File: src/rtl/queue_drain_ctrl_if.sv
// Interface between the queue-drain controller, the load/shift queue and the
// data-memory write port.
// master: the drain controller. slave: the queue producer/consumer side plus memory.
interface queue_drain_ctrl_if #(
  parameter int width = 32
);
  logic             q_load;
  logic [width-1:0] q_out;
  logic             q_shift;
  logic             hold;
  logic             mem_write;
  logic [width-1:0] mem_wdata;
  logic             mem_resp;
  logic             q_full;
  logic             drained;
  logic             drain_err;

  modport master (
    input  q_load, q_out, hold, mem_resp,
    output q_shift, mem_write, mem_wdata, q_full, drained, drain_err
  );

  modport slave (
    output q_load, q_out, hold, mem_resp,
    input  q_shift, mem_write, mem_wdata, q_full, drained, drain_err
  );
endinterface

File: src/rtl/queue_drain_ctrl.sv
// Consumer-side controller for the load/shift write-buffer queue.
// Tracks occupancy from producer load strobes, pops the head entry with a
// one-cycle shift pulse, captures the popped word and writes it to memory over
// a req/resp handshake, one entry in flight at a time. drained signals that all
// buffered stores have completed (used by fences).
// Optional feature: define DRAIN_TIMEOUT_EN to add a response timeout that
// discards the stuck entry and sets the sticky drain_err flag.
module queue_drain_ctrl #(
  parameter int width   = 32,
  parameter int entries = 4
`ifdef DRAIN_TIMEOUT_EN
  ,
  parameter int TIMEOUT = 64
`endif
) (
  input  logic                clk,
  input  logic                rst,
  queue_drain_ctrl_if.master  bus
);

  typedef enum logic [1:0] {
    IDLE = 2'd0,
    POP  = 2'd1,
    CAPT = 2'd2,
    REQ  = 2'd3
  } state_e;

  // Queue depth; the occupancy counter saturates at this value.
  localparam logic [entries:0] size = {1'b1, {entries{1'b0}}};

`ifdef DRAIN_TIMEOUT_EN
  localparam int tmo_w = $clog2(TIMEOUT + 1);
  // Value of the wait counter during the last REQ cycle before giving up.
  localparam logic [tmo_w-1:0] tmo_last = tmo_w'(TIMEOUT - 1);
`endif

  state_e           state_q,     state_d;
  logic [entries:0] count_q,     count_d;
  logic             q_shift_q,   q_shift_d;
  logic             mem_write_q, mem_write_d;
  logic [width-1:0] mem_wdata_q, mem_wdata_d;
`ifdef DRAIN_TIMEOUT_EN
  logic             drain_err_q, drain_err_d;
  logic [tmo_w-1:0] wait_cnt_q,  wait_cnt_d;
`endif

  // Occupancy: +1 per load, -1 per pop, unchanged when both coincide; a load
  // into a full queue is a producer error and is dropped.
  always_comb begin
    // NOTE: every always_comb output gets a default first so no path leaves
    // it unassigned, which would otherwise infer a latch.
    count_d = count_q;
    unique case ({bus.q_load, q_shift_q})
      2'b10:   if (count_q != size) count_d = count_q + 1'b1;
      2'b01:   count_d = count_q - 1'b1;
      default: count_d = count_q;
    endcase
  end

  // Next-state and registered-output logic for the pop/capture/request FSM.
  always_comb begin
    state_d     = state_q;
    q_shift_d   = 1'b0;
    mem_write_d = mem_write_q;
    mem_wdata_d = mem_wdata_q;
`ifdef DRAIN_TIMEOUT_EN
    drain_err_d = drain_err_q;
    wait_cnt_d  = wait_cnt_q;
`endif
    unique case (state_q)
      IDLE: begin
        // hold only gates the start of a new pop; a transfer already under
        // way always runs to completion.
        if ((count_q != '0) && !bus.hold) begin
          state_d   = POP;
          q_shift_d = 1'b1;
        end
      end
      POP: begin
        // The queue presents the popped head during the following cycle.
        state_d = CAPT;
      end
      CAPT: begin
        mem_wdata_d = bus.q_out;
        mem_write_d = 1'b1;
        state_d     = REQ;
`ifdef DRAIN_TIMEOUT_EN
        wait_cnt_d  = '0;
`endif
      end
      REQ: begin
        if (bus.mem_resp) begin
          mem_write_d = 1'b0;
          state_d     = IDLE;
`ifdef DRAIN_TIMEOUT_EN
        end else if (wait_cnt_q == tmo_last) begin
          // Give up on this entry; it is discarded and draining moves on.
          mem_write_d = 1'b0;
          drain_err_d = 1'b1;
          state_d     = IDLE;
        end else begin
          wait_cnt_d  = wait_cnt_q + 1'b1;
`endif
        end
      end
      default: state_d = IDLE;
    endcase
  end

  // State and output registers; reset abandons any in-flight entry.
  always_ff @(posedge clk or posedge rst) begin
    // NOTE: sequential state uses non-blocking assignments so every flop
    // samples pre-edge values regardless of statement order.
    if (rst) begin
      state_q     <= IDLE;
      count_q     <= '0;
      q_shift_q   <= 1'b0;
      mem_write_q <= 1'b0;
      mem_wdata_q <= '0;
`ifdef DRAIN_TIMEOUT_EN
      drain_err_q <= 1'b0;
      wait_cnt_q  <= '0;
`endif
    end else begin
      state_q     <= state_d;
      count_q     <= count_d;
      q_shift_q   <= q_shift_d;
      mem_write_q <= mem_write_d;
      mem_wdata_q <= mem_wdata_d;
`ifdef DRAIN_TIMEOUT_EN
      drain_err_q <= drain_err_d;
      wait_cnt_q  <= wait_cnt_d;
`endif
    end
  end

  assign bus.q_shift   = q_shift_q;
  assign bus.mem_write = mem_write_q;
  assign bus.mem_wdata = mem_wdata_q;
  assign bus.q_full    = (count_q == size);
  assign bus.drained   = (count_q == '0) && (state_q == IDLE);
`ifdef DRAIN_TIMEOUT_EN
  assign bus.drain_err = drain_err_q;
`else
  assign bus.drain_err = 1'b0;
`endif

endmodule

File: src/flat_wrapper.sv
// flat-port wrapper written by rule: the top's interface ports become plain ports
module queue_drain_ctrl_flat 
#(
  parameter int width   = 32,
  parameter int entries = 4

)
  (clk, rst, bus_q_load, bus_q_out, bus_hold, bus_mem_resp, bus_q_shift, bus_mem_write, bus_mem_wdata, bus_q_full, bus_drained, bus_drain_err);
  queue_drain_ctrl_if #(.width(width)) bus_i ();
  input  logic clk;
  input  logic rst;
  input wire logic [$bits(bus_i.q_load)-1:0] bus_q_load;
  input wire logic [$bits(bus_i.q_out)-1:0] bus_q_out;
  input wire logic [$bits(bus_i.hold)-1:0] bus_hold;
  input wire logic [$bits(bus_i.mem_resp)-1:0] bus_mem_resp;
  output wire logic [$bits(bus_i.q_shift)-1:0] bus_q_shift;
  output wire logic [$bits(bus_i.mem_write)-1:0] bus_mem_write;
  output wire logic [$bits(bus_i.mem_wdata)-1:0] bus_mem_wdata;
  output wire logic [$bits(bus_i.q_full)-1:0] bus_q_full;
  output wire logic [$bits(bus_i.drained)-1:0] bus_drained;
  output wire logic [$bits(bus_i.drain_err)-1:0] bus_drain_err;
  assign bus_i.q_load = bus_q_load;
  assign bus_i.q_out = bus_q_out;
  assign bus_i.hold = bus_hold;
  assign bus_i.mem_resp = bus_mem_resp;
  assign bus_q_shift = bus_i.q_shift;
  assign bus_mem_write = bus_i.mem_write;
  assign bus_mem_wdata = bus_i.mem_wdata;
  assign bus_q_full = bus_i.q_full;
  assign bus_drained = bus_i.drained;
  assign bus_drain_err = bus_i.drain_err;
  queue_drain_ctrl #(.width(width), .entries(entries)) u_core (.clk(clk), .rst(rst), .bus(bus_i));
endmodule
File: config.mk
export PLATFORM = asap7
export DESIGN_NAME = queue_drain_ctrl_flat
export DESIGN_NICKNAME = d
export VERILOG_FILES = /design/src/rtl/queue_drain_ctrl_if.sv /design/src/rtl/queue_drain_ctrl.sv /design/src/flat_wrapper.sv
export SDC_FILE = /design/constraint.sdc
export NUM_CORES = 1
export LEC_CHECK = 0
export BUFFER_PORTS_ARGS = -buffer_cell BUFx3_ASAP7_75t_R
export CAP_MARGIN = 20
export CORE_AREA = 1 1 9.4 12.9
export CORNER = TC
export CTS_BUF_LIST = BUFx16f_ASAP7_75t_R
export CTS_CLUSTER_DIAMETER = 15
export DETAILED_ROUTE_END_ITERATION = 16
export DIE_AREA = 0 0 10.4 13.9
export MAX_ROUTING_LAYER = M5
export PLACE_DENSITY = 0.55
export SYNTH_ARGS = -nofsm -noshare
export SYNTH_HDL_FRONTEND = slang
export SYNTH_SLANG_ARGS = --single-unit
File: constraint.sdc
# times in ps, capacitances in fF
create_clock -name clk -period 260 [get_ports clk]
set_clock_uncertainty 15 [all_clocks]
set_input_delay 52 -clock clk [delete_from_list [all_inputs] [get_ports clk]]
set_output_delay 52 -clock clk [all_outputs]
set_load 10 [all_outputs]
File: asap7_excerpts/config.mk
# Excerpt of asap7/config.mk
# A value set with ?= is a default, which the design's own settings replace.
export DONT_USE_CELLS          = *x1p*_ASAP7* *xp*_ASAP7*
export DONT_USE_CELLS          += SDF* ICG*
export IO_PLACER_H             ?= M4
export IO_PLACER_V             ?= M5
export PLACE_DENSITY ?= 0.60
export MIN_ROUTING_LAYER       ?= M2
export MIN_CLK_ROUTING_LAYER   ?= M4
export MAX_ROUTING_LAYER       ?= M7
File: asap7_excerpts/tech.lef
# Excerpt of asap7/lef/asap7_tech_1x_201209.lef
LAYER M2
  TYPE ROUTING ;
  DIRECTION HORIZONTAL ;
  WIDTH 0.018 ;
  PITCH 0.045 0.036 ;
END M2
LAYER M3
  TYPE ROUTING ;
  DIRECTION VERTICAL ;
  PITCH 0.036 ;
  WIDTH 0.018 ;
END M3
LAYER M4
  TYPE ROUTING ;
  DIRECTION HORIZONTAL ;
  PITCH 0.048 ;
  WIDTH 0.024 ;
END M4
LAYER M5
  TYPE ROUTING ;
  DIRECTION VERTICAL ;
  PITCH 0.048 ;
  WIDTH 0.024 ;
END M5
LAYER M6
  TYPE ROUTING ;
  DIRECTION HORIZONTAL ;
  PITCH 0.064 ;
  WIDTH 0.032 ;
END M6
LAYER M7
  TYPE ROUTING ;
  DIRECTION VERTICAL ;
  PITCH 0.064 ;
  WIDTH 0.032 ;
  TYPE ROUTING ;
  DIRECTION VERTICAL ;
END M7
# Excerpt of asap7/lef/asap7sc7p5t_28_R_1x_220121a.lef
SITE asap7sc7p5t
  CLASS CORE ;
  SIZE 0.054 BY 0.270 ;
END asap7sc7p5t
File: asap7_excerpts/setRC.tcl
# Excerpt of asap7/setRC.tcl
# kohm/um and fF/um, for estimates until the routed wires are extracted.
set_layer_rc -layer M2 -resistance 4.62311E-02 -capacitance 1.84542E-01
set_layer_rc -layer M3 -resistance 3.63251E-02 -capacitance 1.53955E-01
set_layer_rc -layer M4 -resistance 2.03083E-02 -capacitance 1.89434E-01
set_layer_rc -layer M5 -resistance 1.93005E-02 -capacitance 1.71593E-01
set_layer_rc -layer M6 -resistance 1.18619E-02 -capacitance 1.76146E-01
set_layer_rc -layer M7 -resistance 1.25311E-02 -capacitance 1.47030E-01
set_wire_rc -signal -resistance 3.23151E-02 -capacitance 1.73323E-01
set_wire_rc -clock -resistance 5.13971E-02 -capacitance 1.44549E-01
File: asap7_excerpts/cells.lib
/* An excerpt, not the whole library; the values are those that the flow read. It holds, for a
   selection of cell families, the type with the most total area after synthesis (run 1). Some cells
   of the worst setup path after layout (run 1) are included. Some of that path's arcs have their
   delay table, in full. Further tables are examples, with their first few index points only. Units
   and nominal conditions, the same in each file, are given once. Everything else is left out. */
/* asap7/lib/NLDM/asap7sc7p5t_AO_RVT_TT_nldm_211120.lib.gz */
library (asap7sc7p5t_AO_RVT_TT_nldm_211120) {
  delay_model : table_lookup;
  capacitive_load_unit (1,ff);
  leakage_power_unit : "1pW";
  time_unit : "1ps";
  voltage_unit : "1V";
  nom_temperature : 25;
  nom_voltage : 0.7;
  operating_conditions (PVT_0P7V_25C) {
    process : 1;
    temperature : 25;
    voltage : 0.7;
  }
  power_lut_template (power_template_7x7_x1) {
    variable_1 : input_transition_time;
    variable_2 : total_output_net_capacitance;
  }
  cell (AO21x1_ASAP7_75t_R) {
    area : 0.08748;
    leakage_power () {
      value : 121.333;
    }
    pin (Y) {
      direction : output;
      function : "(A1 * A2) + (B)";
      internal_power () {
        related_pin : "B";
        when : "(!A1 * !A2)";
        rise_power (power_template_7x7_x1) {
          index_1 ("5, 10, 20");
          index_2 ("0.72, 1.44");
          values ( \
            "0.101072, 0.105126", \
            "0.096912, 0.100737", \
            "0.092836, 0.0960597" \
          );
        }
      }
    }
    pin (A1) {
      direction : input;
      capacitance : 0.556025;
      rise_capacitance : 0.556025;
      fall_capacitance : 0.547479;
    }
    pin (A2) {
      direction : input;
      capacitance : 0.57002;
      rise_capacitance : 0.57002;
      fall_capacitance : 0.56961;
    }
    pin (B) {
      direction : input;
      capacitance : 0.570737;
      rise_capacitance : 0.56451;
      fall_capacitance : 0.570737;
    }
  }
}
/* asap7/lib/NLDM/asap7sc7p5t_INVBUF_RVT_TT_nldm_220122.lib.gz */
library (asap7sc7p5t_INVBUF_RVT_TT_nldm_211120) {
  lu_table_template (delay_template_7x7_x1) {
    variable_1 : input_net_transition;
    variable_2 : total_output_net_capacitance;
  }
  cell (BUFx6f_ASAP7_75t_R) {
    area : 0.1458;
    pin (Y) {
      direction : output;
      function : "A";
      timing () {
        related_pin : "A";
        timing_sense : positive_unate;
        timing_type : combinational;
        cell_rise (delay_template_7x7_x1) {
          index_1 ("5, 10, 20, 40, 80, 160, 320");
          index_2 ("2.88, 5.76, 11.52, 23.04, 46.08, 92.16, 184.32");
          values ( \
            "14.6889, 17.1104, 21.3629, 29.3102, 44.8283, 75.684, 137.297", \
            "16.4199, 18.8364, 23.095, 31.0416, 46.5694, 77.4367, 139.047", \
            "19.7255, 22.1322, 26.3731, 34.3126, 49.7557, 80.5637, 142.182", \
            "24.7103, 27.1907, 31.4782, 39.4574, 54.9336, 85.8037, 147.427", \
            "31.5073, 34.1041, 38.4662, 46.4557, 61.9693, 92.7839, 154.335", \
            "40.4254, 43.3018, 47.886, 55.9021, 71.342, 102.21, 164.215", \
            "51.7087, 55.0676, 60.1395, 68.4044, 83.7605, 114.497, 176.085" \
          );
        }
      }
    }
    pin (A) {
      direction : input;
      capacitance : 1.20287;
      rise_capacitance : 1.20169;
      fall_capacitance : 1.20287;
    }
  }
  cell (INVx1_ASAP7_75t_R) {
    area : 0.04374;
    leakage_power () {
      value : 51.1588;
    }
    pin (Y) {
      direction : output;
      function : "!A";
    }
    pin (A) {
      direction : input;
      capacitance : 0.619928;
      rise_capacitance : 0.619928;
      fall_capacitance : 0.619647;
    }
  }
}
/* asap7/lib/NLDM/asap7sc7p5t_OA_RVT_TT_nldm_211120.lib.gz */
library (asap7sc7p5t_OA_RVT_TT_nldm_211120) {
  cell (OA21x2_ASAP7_75t_R) {
    area : 0.10206;
    leakage_power () {
      value : 177.822;
    }
    pin (Y) {
      direction : output;
      function : "(A1 * B) + (A2 * B)";
    }
    pin (A1) {
      direction : input;
      capacitance : 0.554684;
      rise_capacitance : 0.547145;
      fall_capacitance : 0.554684;
    }
    pin (A2) {
      direction : input;
      capacitance : 0.584891;
      rise_capacitance : 0.583924;
      fall_capacitance : 0.584891;
    }
    pin (B) {
      direction : input;
      capacitance : 0.572654;
      rise_capacitance : 0.572654;
      fall_capacitance : 0.565111;
    }
  }
}
/* asap7/lib/NLDM/asap7sc7p5t_SEQ_RVT_TT_nldm_220123.lib */
library (asap7sc7p5t_SEQ_RVT_TT_nldm_220123) {
  lu_table_template (delay_template_7x7) {
    variable_1 : input_net_transition;
    variable_2 : total_output_net_capacitance;
  }
  power_lut_template (passive_power_template_7x1) {
    variable_1 : input_transition_time;
  }
  cell (DFFASRHQNx1_ASAP7_75t_R) {
    area : 0.37908;
    leakage_power () {
      value : 288.555;
    }
    pin (QN) {
      direction : output;
      function : "IQN";
      timing () {
        related_pin : "CLK";
        timing_sense : non_unate;
        timing_type : rising_edge;
        cell_rise (delay_template_7x7) {
          index_1 ("5, 10, 20, 40, 80, 160, 320");
          index_2 ("0.72, 1.44, 2.88, 5.76, 11.52, 23.04, 46.08");
          values ( \
            "51.286, 56.4726, 65.0016, 79.1087, 103.387, 149.391, 240.437", \
            "53.0107, 58.1956, 66.7304, 80.8384, 105.117, 151.12, 242.151", \
            "56.3661, 61.5683, 70.0939, 84.197, 108.496, 154.343, 245.679", \
            "61.9452, 67.1315, 75.668, 89.7751, 114.05, 160.054, 251.087", \
            "69.8395, 75.034, 83.5705, 97.6775, 121.97, 167.944, 259.157", \
            "80.5917, 85.7686, 94.3048, 108.414, 132.658, 178.637, 269.669", \
            "94.6007, 99.7828, 108.309, 122.414, 146.703, 192.672, 283.54" \
          );
        }
      }
    }
    pin (CLK) {
      direction : input;
      capacitance : 0.462899;
      rise_capacitance : 0.462899;
      fall_capacitance : 0.461096;
      internal_power () {
        when : "(!D * !RESETN * !SETN * !QN)";
        rise_power (passive_power_template_7x1) {
          index_1 ("5, 10, 20");
          values ( \
            "0.267014, 0.264108, 0.259228" \
          );
        }
      }
    }
    pin (D) {
      direction : input;
      capacitance : 0.561679;
      rise_capacitance : 0.561679;
      fall_capacitance : 0.558755;
    }
    pin (RESETN) {
      direction : input;
      capacitance : 0.73979;
      rise_capacitance : 0.73979;
      fall_capacitance : 0.737324;
    }
    pin (SETN) {
      direction : input;
      capacitance : 1.07945;
      rise_capacitance : 1.07724;
      fall_capacitance : 1.07945;
    }
    ff (IQN,IQNN) {
      clear : "!SETN";
      clocked_on : "CLK";
      next_state : "!D";
      preset : "!RESETN";
    }
  }
}
/* asap7/lib/NLDM/asap7sc7p5t_SIMPLE_RVT_TT_nldm_211120.lib.gz */
library (asap7sc7p5t_SIMPLE_RVT_TT_nldm_211120) {
  lu_table_template (delay_template_7x7_x1) {
    variable_1 : input_net_transition;
    variable_2 : total_output_net_capacitance;
  }
  cell (AND4x1_ASAP7_75t_R) {
    area : 0.10206;
    pin (Y) {
      direction : output;
      function : "(A * B * C * D)";
      timing () {
        related_pin : "D";
        timing_sense : positive_unate;
        timing_type : combinational;
        cell_rise (delay_template_7x7_x1) {
          index_1 ("5, 10, 20, 40, 80, 160, 320");
          index_2 ("0.72, 1.44, 2.88, 5.76, 11.52, 23.04, 46.08");
          values ( \
            "29.5886, 33.749, 40.7354, 53.0173, 76.1411, 121.677, 212.504", \
            "30.4969, 34.6569, 41.6379, 53.9234, 77.0467, 122.586, 213.414", \
            "32.0554, 36.2086, 43.1849, 55.4628, 78.6047, 124.145, 214.974", \
            "34.6562, 38.8643, 45.865, 58.1706, 81.3226, 126.866, 217.701", \
            "38.5655, 42.8539, 50.0161, 62.5208, 85.8363, 131.424, 222.226", \
            "44.3207, 48.7929, 56.1568, 68.806, 92.2608, 138.17, 229.015", \
            "52.2976, 57.1565, 64.9363, 77.9742, 101.703, 147.589, 238.849" \
          );
        }
      }
    }
    pin (A) {
      direction : input;
      capacitance : 0.59462;
      rise_capacitance : 0.593463;
      fall_capacitance : 0.59462;
    }
    pin (B) {
      direction : input;
      capacitance : 0.552521;
      rise_capacitance : 0.552521;
      fall_capacitance : 0.541169;
    }
    pin (C) {
      direction : input;
      capacitance : 0.549304;
      rise_capacitance : 0.549304;
      fall_capacitance : 0.53609;
    }
    pin (D) {
      direction : input;
      capacitance : 0.567779;
      rise_capacitance : 0.567779;
      fall_capacitance : 0.554802;
    }
  }
}
-- The excerpt's cells in the synthesized netlist (run 1)
- instances and area (library cell ; number ; area of all instances (µm²)):
    DFFASRHQNx1 ; 41 ; 15.542
    AO21x1 ; 38 ; 3.324
    OA21x2 ; 32 ; 3.266
    INVx1 ; 44 ; 1.925
    BUFx6f ; 1 ; 0.146
    AND4x1 ; 1 ; 0.102
    other types (23) ; 40 ; 4.359
    total ; 197 ; 28.664

-- Cell delays on the worst setup path of the routed design (run 1)
With extracted wires. A load is pins plus wire; the timer also models wire resistance, so a delay can differ from the table's value at that load.
- kind: reg2out
- launch clock arrival: 40.4 ps
- arcs (library cell ; timing arc ; transitions ; input wire delay (ps) ; slew at the input (ps) ; fanout ; output load (fF) ; arc delay (ps) ; arrival at the output (ps)):
    DFFASRHQNx1 ; CLK->QN ; rise->rise ; 0.0 ; 11.0 ; 2 ; 1.47 ; 58.7 ; 99.1
    BUFx3 ; A->Y ; rise->rise ; 0.1 ; 26.5 ; 2 ; 1.30 ; 21.9 ; 121.1
    AND4x2 ; D->Y ; rise->rise ; 0.1 ; 8.8 ; 4 ; 3.39 ; 42.5 ; 163.7
    AND4x1 ; D->Y ; rise->rise ; 0.3 ; 26.0 ; 1 ; 1.34 ; 36.4 ; 200.4
    BUFx6f ; A->Y ; rise->rise ; 0.1 ; 20.7 ; 1 ; 10.26 ; 25.1 ; 225.5
- data arrival time: 226.6 ps
- required time: 193.0 ps
- setup slack: -33.6 ps

==> run_results.csv, run 1 <==
group,metric,value,unit
pwr,power.density,34880,mW/mm^2
die,start_util,0.2950,
route,dr.pass1.iters,4,
sta,drv_slew,0,
pwr,p_total,0.001459,W
critical_path,path_cells,"BUFx3 -> AND4x2 -> AND4x1 -> BUFx6f",
layout,instances_no_fill,406,
die,coreArea,97.18,um^2
sta,rsz0062_at_grt,"yes",
status,failed_checks,"setup timing",
synthesis,ys_seq_area_frac,0.5422,
pwr,max-vdd-ir-drop,0.009276,V
clocking,cts-buffers-inserted,5,
sta,max_freq,3406,MHz
status,status,"complete, but fails checks",
route,drt_iter0_markers,42,
clocking,hold_buffers,0,
critical_path,end_kind,"primary output",
die,dieHeight,13.90,um
layout,multi_input_area,10.10,um^2
sta,period_share,1.129,
route,routed_wl,619,um
grt,grt_pass1_vias,2093,
synthesis,ys_ff_latch,41,
die,ios,74,
sta,setup_tns,-60.02,ps
synthesis,synth.distinct_cells,29,
critical_path,critical_path.max_fanout,4,
layout,drive_above_1_share,0.4219,
placed_design,routabilityCongestion,0.5301,
grt,overflow,0,
route,routedWlPerCell,1.525,um
synthesis,syn_inst,197,
placed_design,portBuffers,72,
job,maxCapViolCount,0,
clocking,path_clk_slew,11,ps
sta,min_period,293.6,ps
placed_design,dp_hpwl,458.3,um
die,die-area,144.6,um^2
grt,grt_max_degree,36,
critical_path,critPathLaunchType,"flop",
sta,maxSlewHeadroom,0.7106,
critical_path,critPathSlowestCell,"DFFASRHQNx1",
critical_path,critPathBufInv,2,
route,drc_errors,0,
clocking,cts_root_buf,"BUFx16f",
clocking,htreeDepth,2,
route,via_count,2113,
layout,diodes,0,
critical_path,crit_type,"reg2out",
sta,finalSetupViolCount,3,
synthesis,yosys-top-cells-area,"DFFASRHQNx1 54%, AO21x1 12%, OA21x2 11%",
synthesis,synth_top_cell_by_area,"DFFASRHQNx1",
sta,worst_pin_slew,92.61,ps
clocking,insertion_delay,40,ps
layout,layout.area.seq,15.54,um^2
clocking,cts_tree,"built",
pwr,leakagePower,31.05,nW
layout,area_delta_synth_final,45.88,%
layout,nFillCells,502,
synthesis,syn_area_per_cell,0.1455,um^2
route,vias_per_cell,5.204,
die,num_rows,43,
sta,fin_ws,-33.62,ps
synthesis,synth_top_area_frac,0.5422,
grt,grt_pass1_wl,1020,um
sta,hold_ws,8.167,ps
critical_path,crit_required,193,ps
layout,final_core_util,0.4303,
layout,nets,358,
sta,finalHoldViolCount,0,
clocking,cts.sinks,41,
placed_design,dp_cells,394,
route,ant_nets,0,
clocking,clockBufferDepth,2,
critical_path,cp.arrival,227,ps
synthesis,synth_area,28.66,um^2
hold_path,hp-class,"in2reg",
critical_path,cpPeakStageDelay,59,ps
grt,grt_use_total,0.07240,
die,die_x,10.40,um
synthesis,yosysWarnings,1,
critical_path,cp_top_family,"simple AND/OR/NAND/NOR gates",
==> sequential cells by signal, summed over array words and instances (netlist names) <==
name,count
u_core.bus.mem_wdata,32
u_core.count_q,5
u_core.state_q,2
u_core.bus.mem_write,1
u_core.bus.q_shift,1
==> worst paths after layout <==
path                            slack, ps  cells past startpoint                        to                 start
worst max register to register         -9                      7         u_core.count_q[3]    u_core.bus.q_shift
max in group asynchronous             148                      3  u_core.bus.mem_wdata[31]                   rst
min in group asynchronous              14                      2   u_core.bus.mem_wdata[0]                   rst
worst min-delay path                    8                      2         u_core.state_q[0]          bus_mem_resp
worst max-delay path                  -34                      4               bus_drained     u_core.count_q[1]
worst min register to register         54                      2      u_core.bus.mem_write  u_core.bus.mem_write
==> report_power, final <==
part           internal, W  switching, W
Clock             0.000136     0.0000755
Combinational     0.000338      0.000540
Sequential        0.000333     0.0000370
==> what timing repair did <==
action,in CTS,in global routing
endpoints found under the setup margin,4,6
resized for setup,6,0
setup buffers,2,2
pin swaps,0,1
==> routing by layer <==
metal	track usage	vias up	routed length (um)
M5	0.02732	0	40
M1	-	816	-
M4	0.01665	48	38
M6	-	0	0
M2	0.1095	1137	223
M7	-	-	0
M3	0.1175	112	317
==> layout make-up <==
class                   instances  area share
clock buffers                   5     0.03835
tie cells                      42     0.04393
repair buffers                 87      0.1925
inverters                      45     0.04777
well taps                      86     0.05997
multi-input cells              97      0.2416
flip-flops and latches         41      0.3717
clock inverters                 3    0.004184
==> synth_stat cells (all sizes together) <==
cell type	n
AOI21	1
TIEHI	1
FA	2
NOR3	1
AND2	1
OAI22	1
AO21	38
OR5	1
NAND2	5
OA21	32
NOR2	2
AND4	2
INV	45
XOR2	1
OA211	1
BUF	12
XNOR2	3
OR3	1
AO31	1
AND3	1
OAI21	2
TIELO	1
DFFASRHQN	41
OR4	1
==> worst reg2reg max path: cells and delay by family (launching register included) <==
family / cells / stage delay [ps]
compound gates: 1 / 10
flops: 1 / 67
buf+inv: 1 / 22
xor+xnor: 1 / 29
fa+ha+maj: 2 / 62
simple gates: 2 / 46
==> cell usage in the layout, fill, tap and decap left out, drive strengths merged, types with 2 or more instances in the layout <==
cell       synthesis  final
TIEHI              1     41
NAND2              5      5
XNOR2              3      3
DFFASRHQN         41     41
INV               45     48
AO21              38     38
FA                 2      2
OA21              32     32
AND4               2      2
BUF               12     92
OAI21              2      2
NOR2               2      2
==> cell families after synthesis <==
kind of cell | count (synthesis) | synth area share
flip-flops | 41 | 0.5422
AO/OA/AOI/OAI | 76 | 0.2594
buffers and inverters | 57 | 0.1022
adder cells (fa/ha/maj) | 2 | 0.01424
XOR/XNOR | 4 | 0.02340
other | 2 | 0.003052
AND/OR/NAND/NOR | 15 | 0.05544
==> metrics by stage <==
step | cell area (um^2) | worst slack, ps
floorplan | 30.41 | -32.76
global placement | 39.37 | -2.857
detailed placement | 39.37 | -7.030
CTS | 41.58 | -35.52
global route | 41.82 | -38.54
finish | 41.82 | -33.62
Power figures use the tool's default switching activity.
==> run 2, diff against run 1 <==
--- a/config.mk
+++ b/config.mk
@@ -5,16 +5,18 @@
 export SDC_FILE = /design/constraint.sdc
 export NUM_CORES = 1
 export LEC_CHECK = 0
-export BUFFER_PORTS_ARGS = -buffer_cell BUFx3_ASAP7_75t_R
+export ABC_AREA = 1
+export BUFFER_PORTS_ARGS = -buffer_cell BUFx2_ASAP7_75t_R
 export CAP_MARGIN = 20
-export CORE_AREA = 1 1 9.4 12.9
+export CORE_AREA = 1 1 9.3 12.8
 export CORNER = TC
 export CTS_BUF_LIST = BUFx16f_ASAP7_75t_R
 export CTS_CLUSTER_DIAMETER = 15
 export DETAILED_ROUTE_END_ITERATION = 16
-export DIE_AREA = 0 0 10.4 13.9
+export DIE_AREA = 0 0 10.3 13.8
 export MAX_ROUTING_LAYER = M5
 export PLACE_DENSITY = 0.55
+export REMOVE_ABC_BUFFERS = 1
 export SYNTH_ARGS = -nofsm -noshare
 export SYNTH_HDL_FRONTEND = slang
 export SYNTH_SLANG_ARGS = --single-unit
==> run_results.csv, run 2 <==
group,metric,value,unit
placed_design,dp_cells,396,
sta,finalHoldViolCount,0,
route,dr.pass1.iters,2,
sta,finalSetupViolCount,5,
sta,fin_ws,-19.46,ps
synthesis,synth_top_cell_by_area,"DFFASRHQNx1",
sta,setup_tns,-62.55,ps
clocking,path_clk_slew,11,ps
synthesis,yosysMostFrequentCell,"INVx1",
sta,rsz0062_at_grt,"yes",
synthesis,synth_top_area_frac,0.5509,
layout,final_core_util,0.4289,
die,coreArea,95.92,um^2
hold_path,hp-class,"in2reg",
critical_path,crit_required,193,ps
grt,grt_pass1_vias,2051,
grt,grt_pass1_wl,907,um
grt,grt_use_total,0.06433,
route,routedWlPerCell,1.289,um
sta,min_period,279.5,ps
placed_design,portBuffers,72,
clocking,cts-buffers-inserted,5,
synthesis,yosys-top-cells-area,"DFFASRHQNx1 55%, AO21x1 11%, NOR2x1 10%",
synthesis,synthFlopType,"DFFASRHQNx1",
pwr,max-vdd-ir-drop,0.008684,V
die,num_rows,43,
synthesis,ys_seq_area_frac,0.5509,
sta,drv_slew,0,
route,routed_wl,531,um
synthesis,syn_area_per_cell,0.1447,um^2
critical_path,critPathLaunchType,"flop",
critical_path,r2r_setup_slack,-13,ps
clocking,cts_root_buf,"BUFx16f",
layout,nFillCells,552,
sta,max_freq,3578,MHz
layout,drive_above_1_share,0.3466,
sta,worst_pin_slew,137.2,ps
route,ant_nets,0,
critical_path,end_kind,"primary output",
layout,mostFrequentLayoutCells,"70 x BUFx2, 42 x INVx1, 41 x DFFASRHQNx1, 41 x TIEHIx1, 35 x AO21x1",
synthesis,async_reset_ff_frac,1.000,
synthesis,synth_common_cells,"43 x INVx1, 41 x DFFASRHQNx1, 35 x AO21x1, 33 x NOR2x1, 8 x NAND2x1",
synthesis,synth.distinct_cells,22,
job,maxCapViolCount,0,
pwr,leakagePower,27.36,nW
layout,diodes,0,
critical_path,critical_path.max_fanout,2,
synthesis,syn_inst,195,
placed_design,routabilityCongestion,0.5746,
layout,multi_input_area,10.09,um^2
die,start_util,0.2941,
clocking,clockBufferDepth,2,
critical_path,cp.arrival,212,ps
placed_design,dp_hpwl,397.9,um
route,via_count,1973,
status,failed_checks,"setup timing",
route,drt_iter0_markers,34,
pwr,power.density,34350,mW/mm^2
critical_path,crit_type,"reg2out",
sta,period_share,1.075,
route,drc_errors,0,
die,ios,74,
clocking,insertion_delay,40,ps
die,dieHeight,13.80,um
pwr,p_total,0.001413,W
clocking,cts.sinks,41,
clocking,cts_tree,"built",
layout,nets,365,
layout,area_delta_synth_final,45.84,%
layout,instances_no_fill,412,
synthesis,synth_area,28.21,um^2
layout,largest_reg_flops,32,
status,status,"complete, but fails checks",
clocking,hold_buffers,0,
clocking,htreeDepth,2,
route,vias_per_cell,4.789,
synthesis,yosysWarnings,1,
grt,grt_max_degree,67,
layout,final_common_cell,"BUFx2",
die,die-area,142.1,um^2
sta,maxSlewHeadroom,0.5714,
grt,overflow,0,
layout,layout.area.seq,15.54,um^2
die,die_x,10.30,um
synthesis,ys_ff_latch,41,
## run 2: cell types whose count changed after synthesis, moves of 3 or more
| cell | previous run | this run |
|---|---|---|
| OAI21x1 | 2 | 5 |
| XOR2x2 | 0 | 3 |
| AND2x2 | 0 | 3 |
| AO21x1 | 38 | 35 |
| OA21x2 | 32 | 0 |
| NOR2x1 | 1 | 33 |
| BUFx2 | 11 | 6 |
| NAND2x1 | 5 | 8 |
## run 2: metrics by stage
stage | worst slack [ps] | hold WS, ps | instance area [um^2]
3_3_place_gp | -1.384 | 52.10 | 38.14
3_5_place_dp | -5.044 | 52.04 | 38.14
6_report | -19.46 | 17.97 | 41.14
2_1_floorplan | -118.6 | 44.91 | 29.23
5_1_grt | -25.54 | 17.65 | 41.14
4_1_cts | -21.14 | 17.04 | 40.55
## run 2: worst max-delay path, cell delays in order, from the launching register on
cell and delay, ps:
DFFASRHQNx1 58, BUFx3 23, NAND2x2 10, NOR2x2 12
AND2x4 20, AND3x1 26, BUFx6f 24
## run 2: cell type report
cell class              instances  area share
clock buffers                   5     0.03898
clock inverters                 2    0.002481
inverters                      44     0.04784
multi-input cells             100      0.2452
flip-flops and latches         41      0.3777
well taps                      86     0.06095
tie cells                      42     0.04465
repair buffers                 92      0.1821
## run 2: final timing paths
kind,depth (start not counted),endpoint,startpoint
hold / removal,2,u_core.bus.mem_wdata[16],bus_q_out[16]
setup / recovery,6,bus_drained,u_core.count_q[1]
hold reg to reg,1,u_core.count_q[4],u_core.count_q[4]
min in group asynchronous,2,u_core.state_q[1],rst
setup reg to reg,7,u_core.count_q[3],u_core.count_q[0]
max in group asynchronous,3,u_core.bus.mem_wdata[14],rst
## run 2: logic make-up after synthesis
kind of cell,after synthesis,synth area share
AOI/OAI and AO/OA,41,0.1333
xor gates and xnor gates,4,0.02326
adders and majority gates,2,0.01447
buffers and inverters,52,0.09457
DFF,41,0.5509
other,2,0.003101
and+or+nand+nor,53,0.1804
## run 2: what timing repair did
item | in CTS | in global routing
setup buffers | 3 | 6
resized for setup | 10 | 1
endpoints found under the hold margin | 0 | 0
endpoints found under the setup margin | 4 | 7
pin swaps | 2 | 3
## run 2: power breakdown
part / switching [W] / leakage, nW / internal, W
clock network: 0.0000713 / 2.63 / 0.000134
logic: 0.000530 / 17.7 / 0.000287
registers: 0.0000701 / 7.05 / 0.000321
total: 0.000671 / 27.4 / 0.000742
## run 2: routing by layer
layer / vias up / wire length (um) / GRT usage
M7: - / 0 / -
M6: 0 / 0 / -
M5: 0 / 35 / 0.02537
M4: 46 / 37 / 0.02007
M3: 108 / 263 / 0.1033
M2: 1031 / 195 / 0.09312
M1: 788 / - / -
==> run 3, diff against run 2 <==
==> constraint.sdc (replaced) <==
# times in ps, capacitances in fF
create_clock -name clk -period 260 [get_ports clk]
set_clock_uncertainty 15 [all_clocks]
set_input_delay 39 -clock clk [delete_from_list [all_inputs] [get_ports clk]]
set_output_delay 39 -clock clk [all_outputs]
set_load 10 [all_outputs]
==> run_results.csv, run 3 (synthesized netlist as in run 2, its figures left out) <==
group,metric,value,unit
status,status,"complete, but fails checks",
status,failed_checks,"setup timing",
sta,worst_pin_slew,181.1,ps
route,dr.pass1.iters,2,
pwr,p_seq_frac,0.284,
clocking,cts_tree,"built",
die,start_util,0.2941,
critical_path,r2r_end,"u_core.count_q[3]",
critical_path,crit_type,"reg2out",
layout,final_common_cell,"BUFx2",
placed_design,portBuffers,72,
layout,design_area,40.07,um^2
layout,diodes,0,
critical_path,path_cells,"BUFx3 -> NAND2x2 -> NOR2x2 -> AND2x4 -> AND3x1 -> BUFx6f",
route,drt_iter0_markers,63,
pwr,power_switching_share,0.4814,
pwr,max-vdd-ir-drop,0.009729,V
placed_design,dp_hpwl,398.4,um
sta,drv_slew,0,
clocking,cts.sinks,41,
route,routed_wl,534,um
sta,rsz0062_at_grt,"yes",
die,num_rows,43,
route,drc_errors,0,
die,die_x,10.30,um
job,maxCapViolCount,0,
grt,grt_pass1_wl,884,um
grt,overflow,0,
hold_path,min_from,"bus_q_out[1]",
sta,finalHoldViolCount,0,
critical_path,end_kind,"primary output",
pwr,power.density,34510,mW/mm^2
die,coreArea,95.92,um^2
critical_path,r2r_setup_slack,-4,ps
pwr,leakagePower,25.56,nW
sta,maxSlewHeadroom,0.4341,
critical_path,reg2regPathDepth,6,
clocking,insertion_delay,40,ps
clocking,cts_root_buf,"BUFx16f",
grt,grt_max_degree,42,
clocking,htreeDepth,2,
die,ios,74,
pwr,comb_power_share,0.567,
route,routedWlPerCell,1.322,um
critical_path,critPathBufInv,2,
critical_path,cp_top_family,"simple AND/OR/NAND/NOR gates",
pwr,p_switching,0.0006656,W
layout,nets,357,
placed_design,routabilityCongestion,0.5665,
layout,multi_input_area,10.03,um^2
placed_design,dp_cells,394,
die,die-area,142.1,um^2
critical_path,critPathLaunchType,"flop",
pwr,intPower,0.0007171,W
critical_path,critical_path.max_fanout,3,
hold_path,hp-class,"in2reg",
critical_path,crit_required,206,ps
placed_design,dpl_cell_area,37.85,um^2
critical_path,cp.arrival,214,ps
route,vias_per_cell,4.785,
hold_path,min_delay_path_depth,2,
layout,largest_reg_flops,32,
layout,nFillCells,516,
sta,max_freq,3733,MHz
clocking,clockBufferDepth,2,
clocking,path_clk_slew,11,ps
route,via_count,1933,
clocking,cts-buffers-inserted,5,
critical_path,cpPeakStageDelay,58,ps
critical_path,critPathSlowestCell,"DFFASRHQNx1",
layout,mostFrequentLayoutCells,"70 x BUFx2, 42 x INVx1, 41 x DFFASRHQNx1, 41 x TIEHIx1, 35 x AO21x1",
sta,period_share,1.030,
layout,instances_no_fill,404,
die,dieHeight,13.80,um
layout,final_core_util,0.4177,
grt,grt_use_total,0.06304,
layout,drive_above_1_share,0.3302,
sta,fin_ws,-7.853,ps
critical_path,r2r-start,"u_core.count_q[0]",
pwr,pwr-share-clk,0.149,
sta,min_period,267.9,ps
hold_path,min_to,"u_core.bus.mem_wdata[1]",
route,ant_nets,0,
layout,layout.area.seq,15.54,um^2
grt,grt_pass1_vias,2003,
sta,finalSetupViolCount,2,
layout,area_delta_synth_final,42.02,%
-- run 3: cell types whose count changed in the layout (fill, tap and decap cells not counted), sizes merged --
cell / previous run / this run
BUF: 97 / 89
-- run 3: power groups by stage --
stage	logic, W	registers, W	clock network, W
floorplan	0.000633	0.000389	0
global placement	0.000773	0.000392	0
detailed placement	0.000775	0.000393	0
CTS	0.000788	0.000393	0.000210
global route	0.000814	0.000399	0.000217
finish	0.000784	0.000392	0.000206
-- run 3: layout make-up --
| type | instances | area share |
|---|---|---|
| Sequential cell | 41 | 0.3879 |
| Multi-Input combinational cell | 100 | 0.2504 |
| Timing Repair Buffer | 84 | 0.1616 |
| Tap cell | 86 | 0.06259 |
| Inverter | 44 | 0.04913 |
| Tie cell | 42 | 0.04585 |
| Clock buffer | 5 | 0.04003 |
| Clock inverter | 2 | 0.002547 |
-- run 3: through the flow --
stage / hold WS, ps / power, W / TNS (ps) / worst slack, ps
2_1_floorplan: 31.91 / 0.001022 / -4103 / -118.6
3_3_place_gp: 48.61 / 0.001165 / 0 / 0.7179
3_5_place_dp: 48.77 / 0.001169 / -3.270 / -1.796
4_1_cts: 4.026 / 0.001391 / -11.89 / -8.873
5_1_grt: 2.937 / 0.001431 / -33.15 / -15.44
6_report: 4.239 / 0.001383 / -12.05 / -7.853
-- run 3: metal layers --
layer / share of wire / vias to the layer above / global-route usage / wire [um]
M7: 0 / - / - / 0
M6: 0 / 0 / - / 0
M5: 0.066 / 0 / 0.02537 / 35
M4: 0.069 / 44 / 0.02063 / 37
M3: 0.49 / 106 / 0.09836 / 260
M2: 0.38 / 1011 / 0.09335 / 201
M1: - / 772 / - / -
-- run 3: how the worst max path moves through the flow --
stage                                         end  slack, ps  cells after the start          startpoint
after floorplan           u_core.bus.mem_wdata[0]       -119                      2   u_core.state_q[1]
after global placement          u_core.count_q[3]        0.7                      6  u_core.bus.q_shift
after detailed placement        u_core.count_q[3]         -2                      6  u_core.bus.q_shift
after CTS                             bus_drained         -9                      6   u_core.count_q[1]
after global routing                  bus_drained        -15                      6   u_core.count_q[1]
final                                 bus_drained         -8                      6   u_core.count_q[1]
-- run 3: what timing repair did --
action                                  CTS  global route
pin swaps                                 2             4
gates cloned                              0             0
hold endpoints to repair                  0             0
resized for setup                         6             2
endpoints found under the setup margin    2             5
setup buffers                             4             0
hold buffers                              0             0
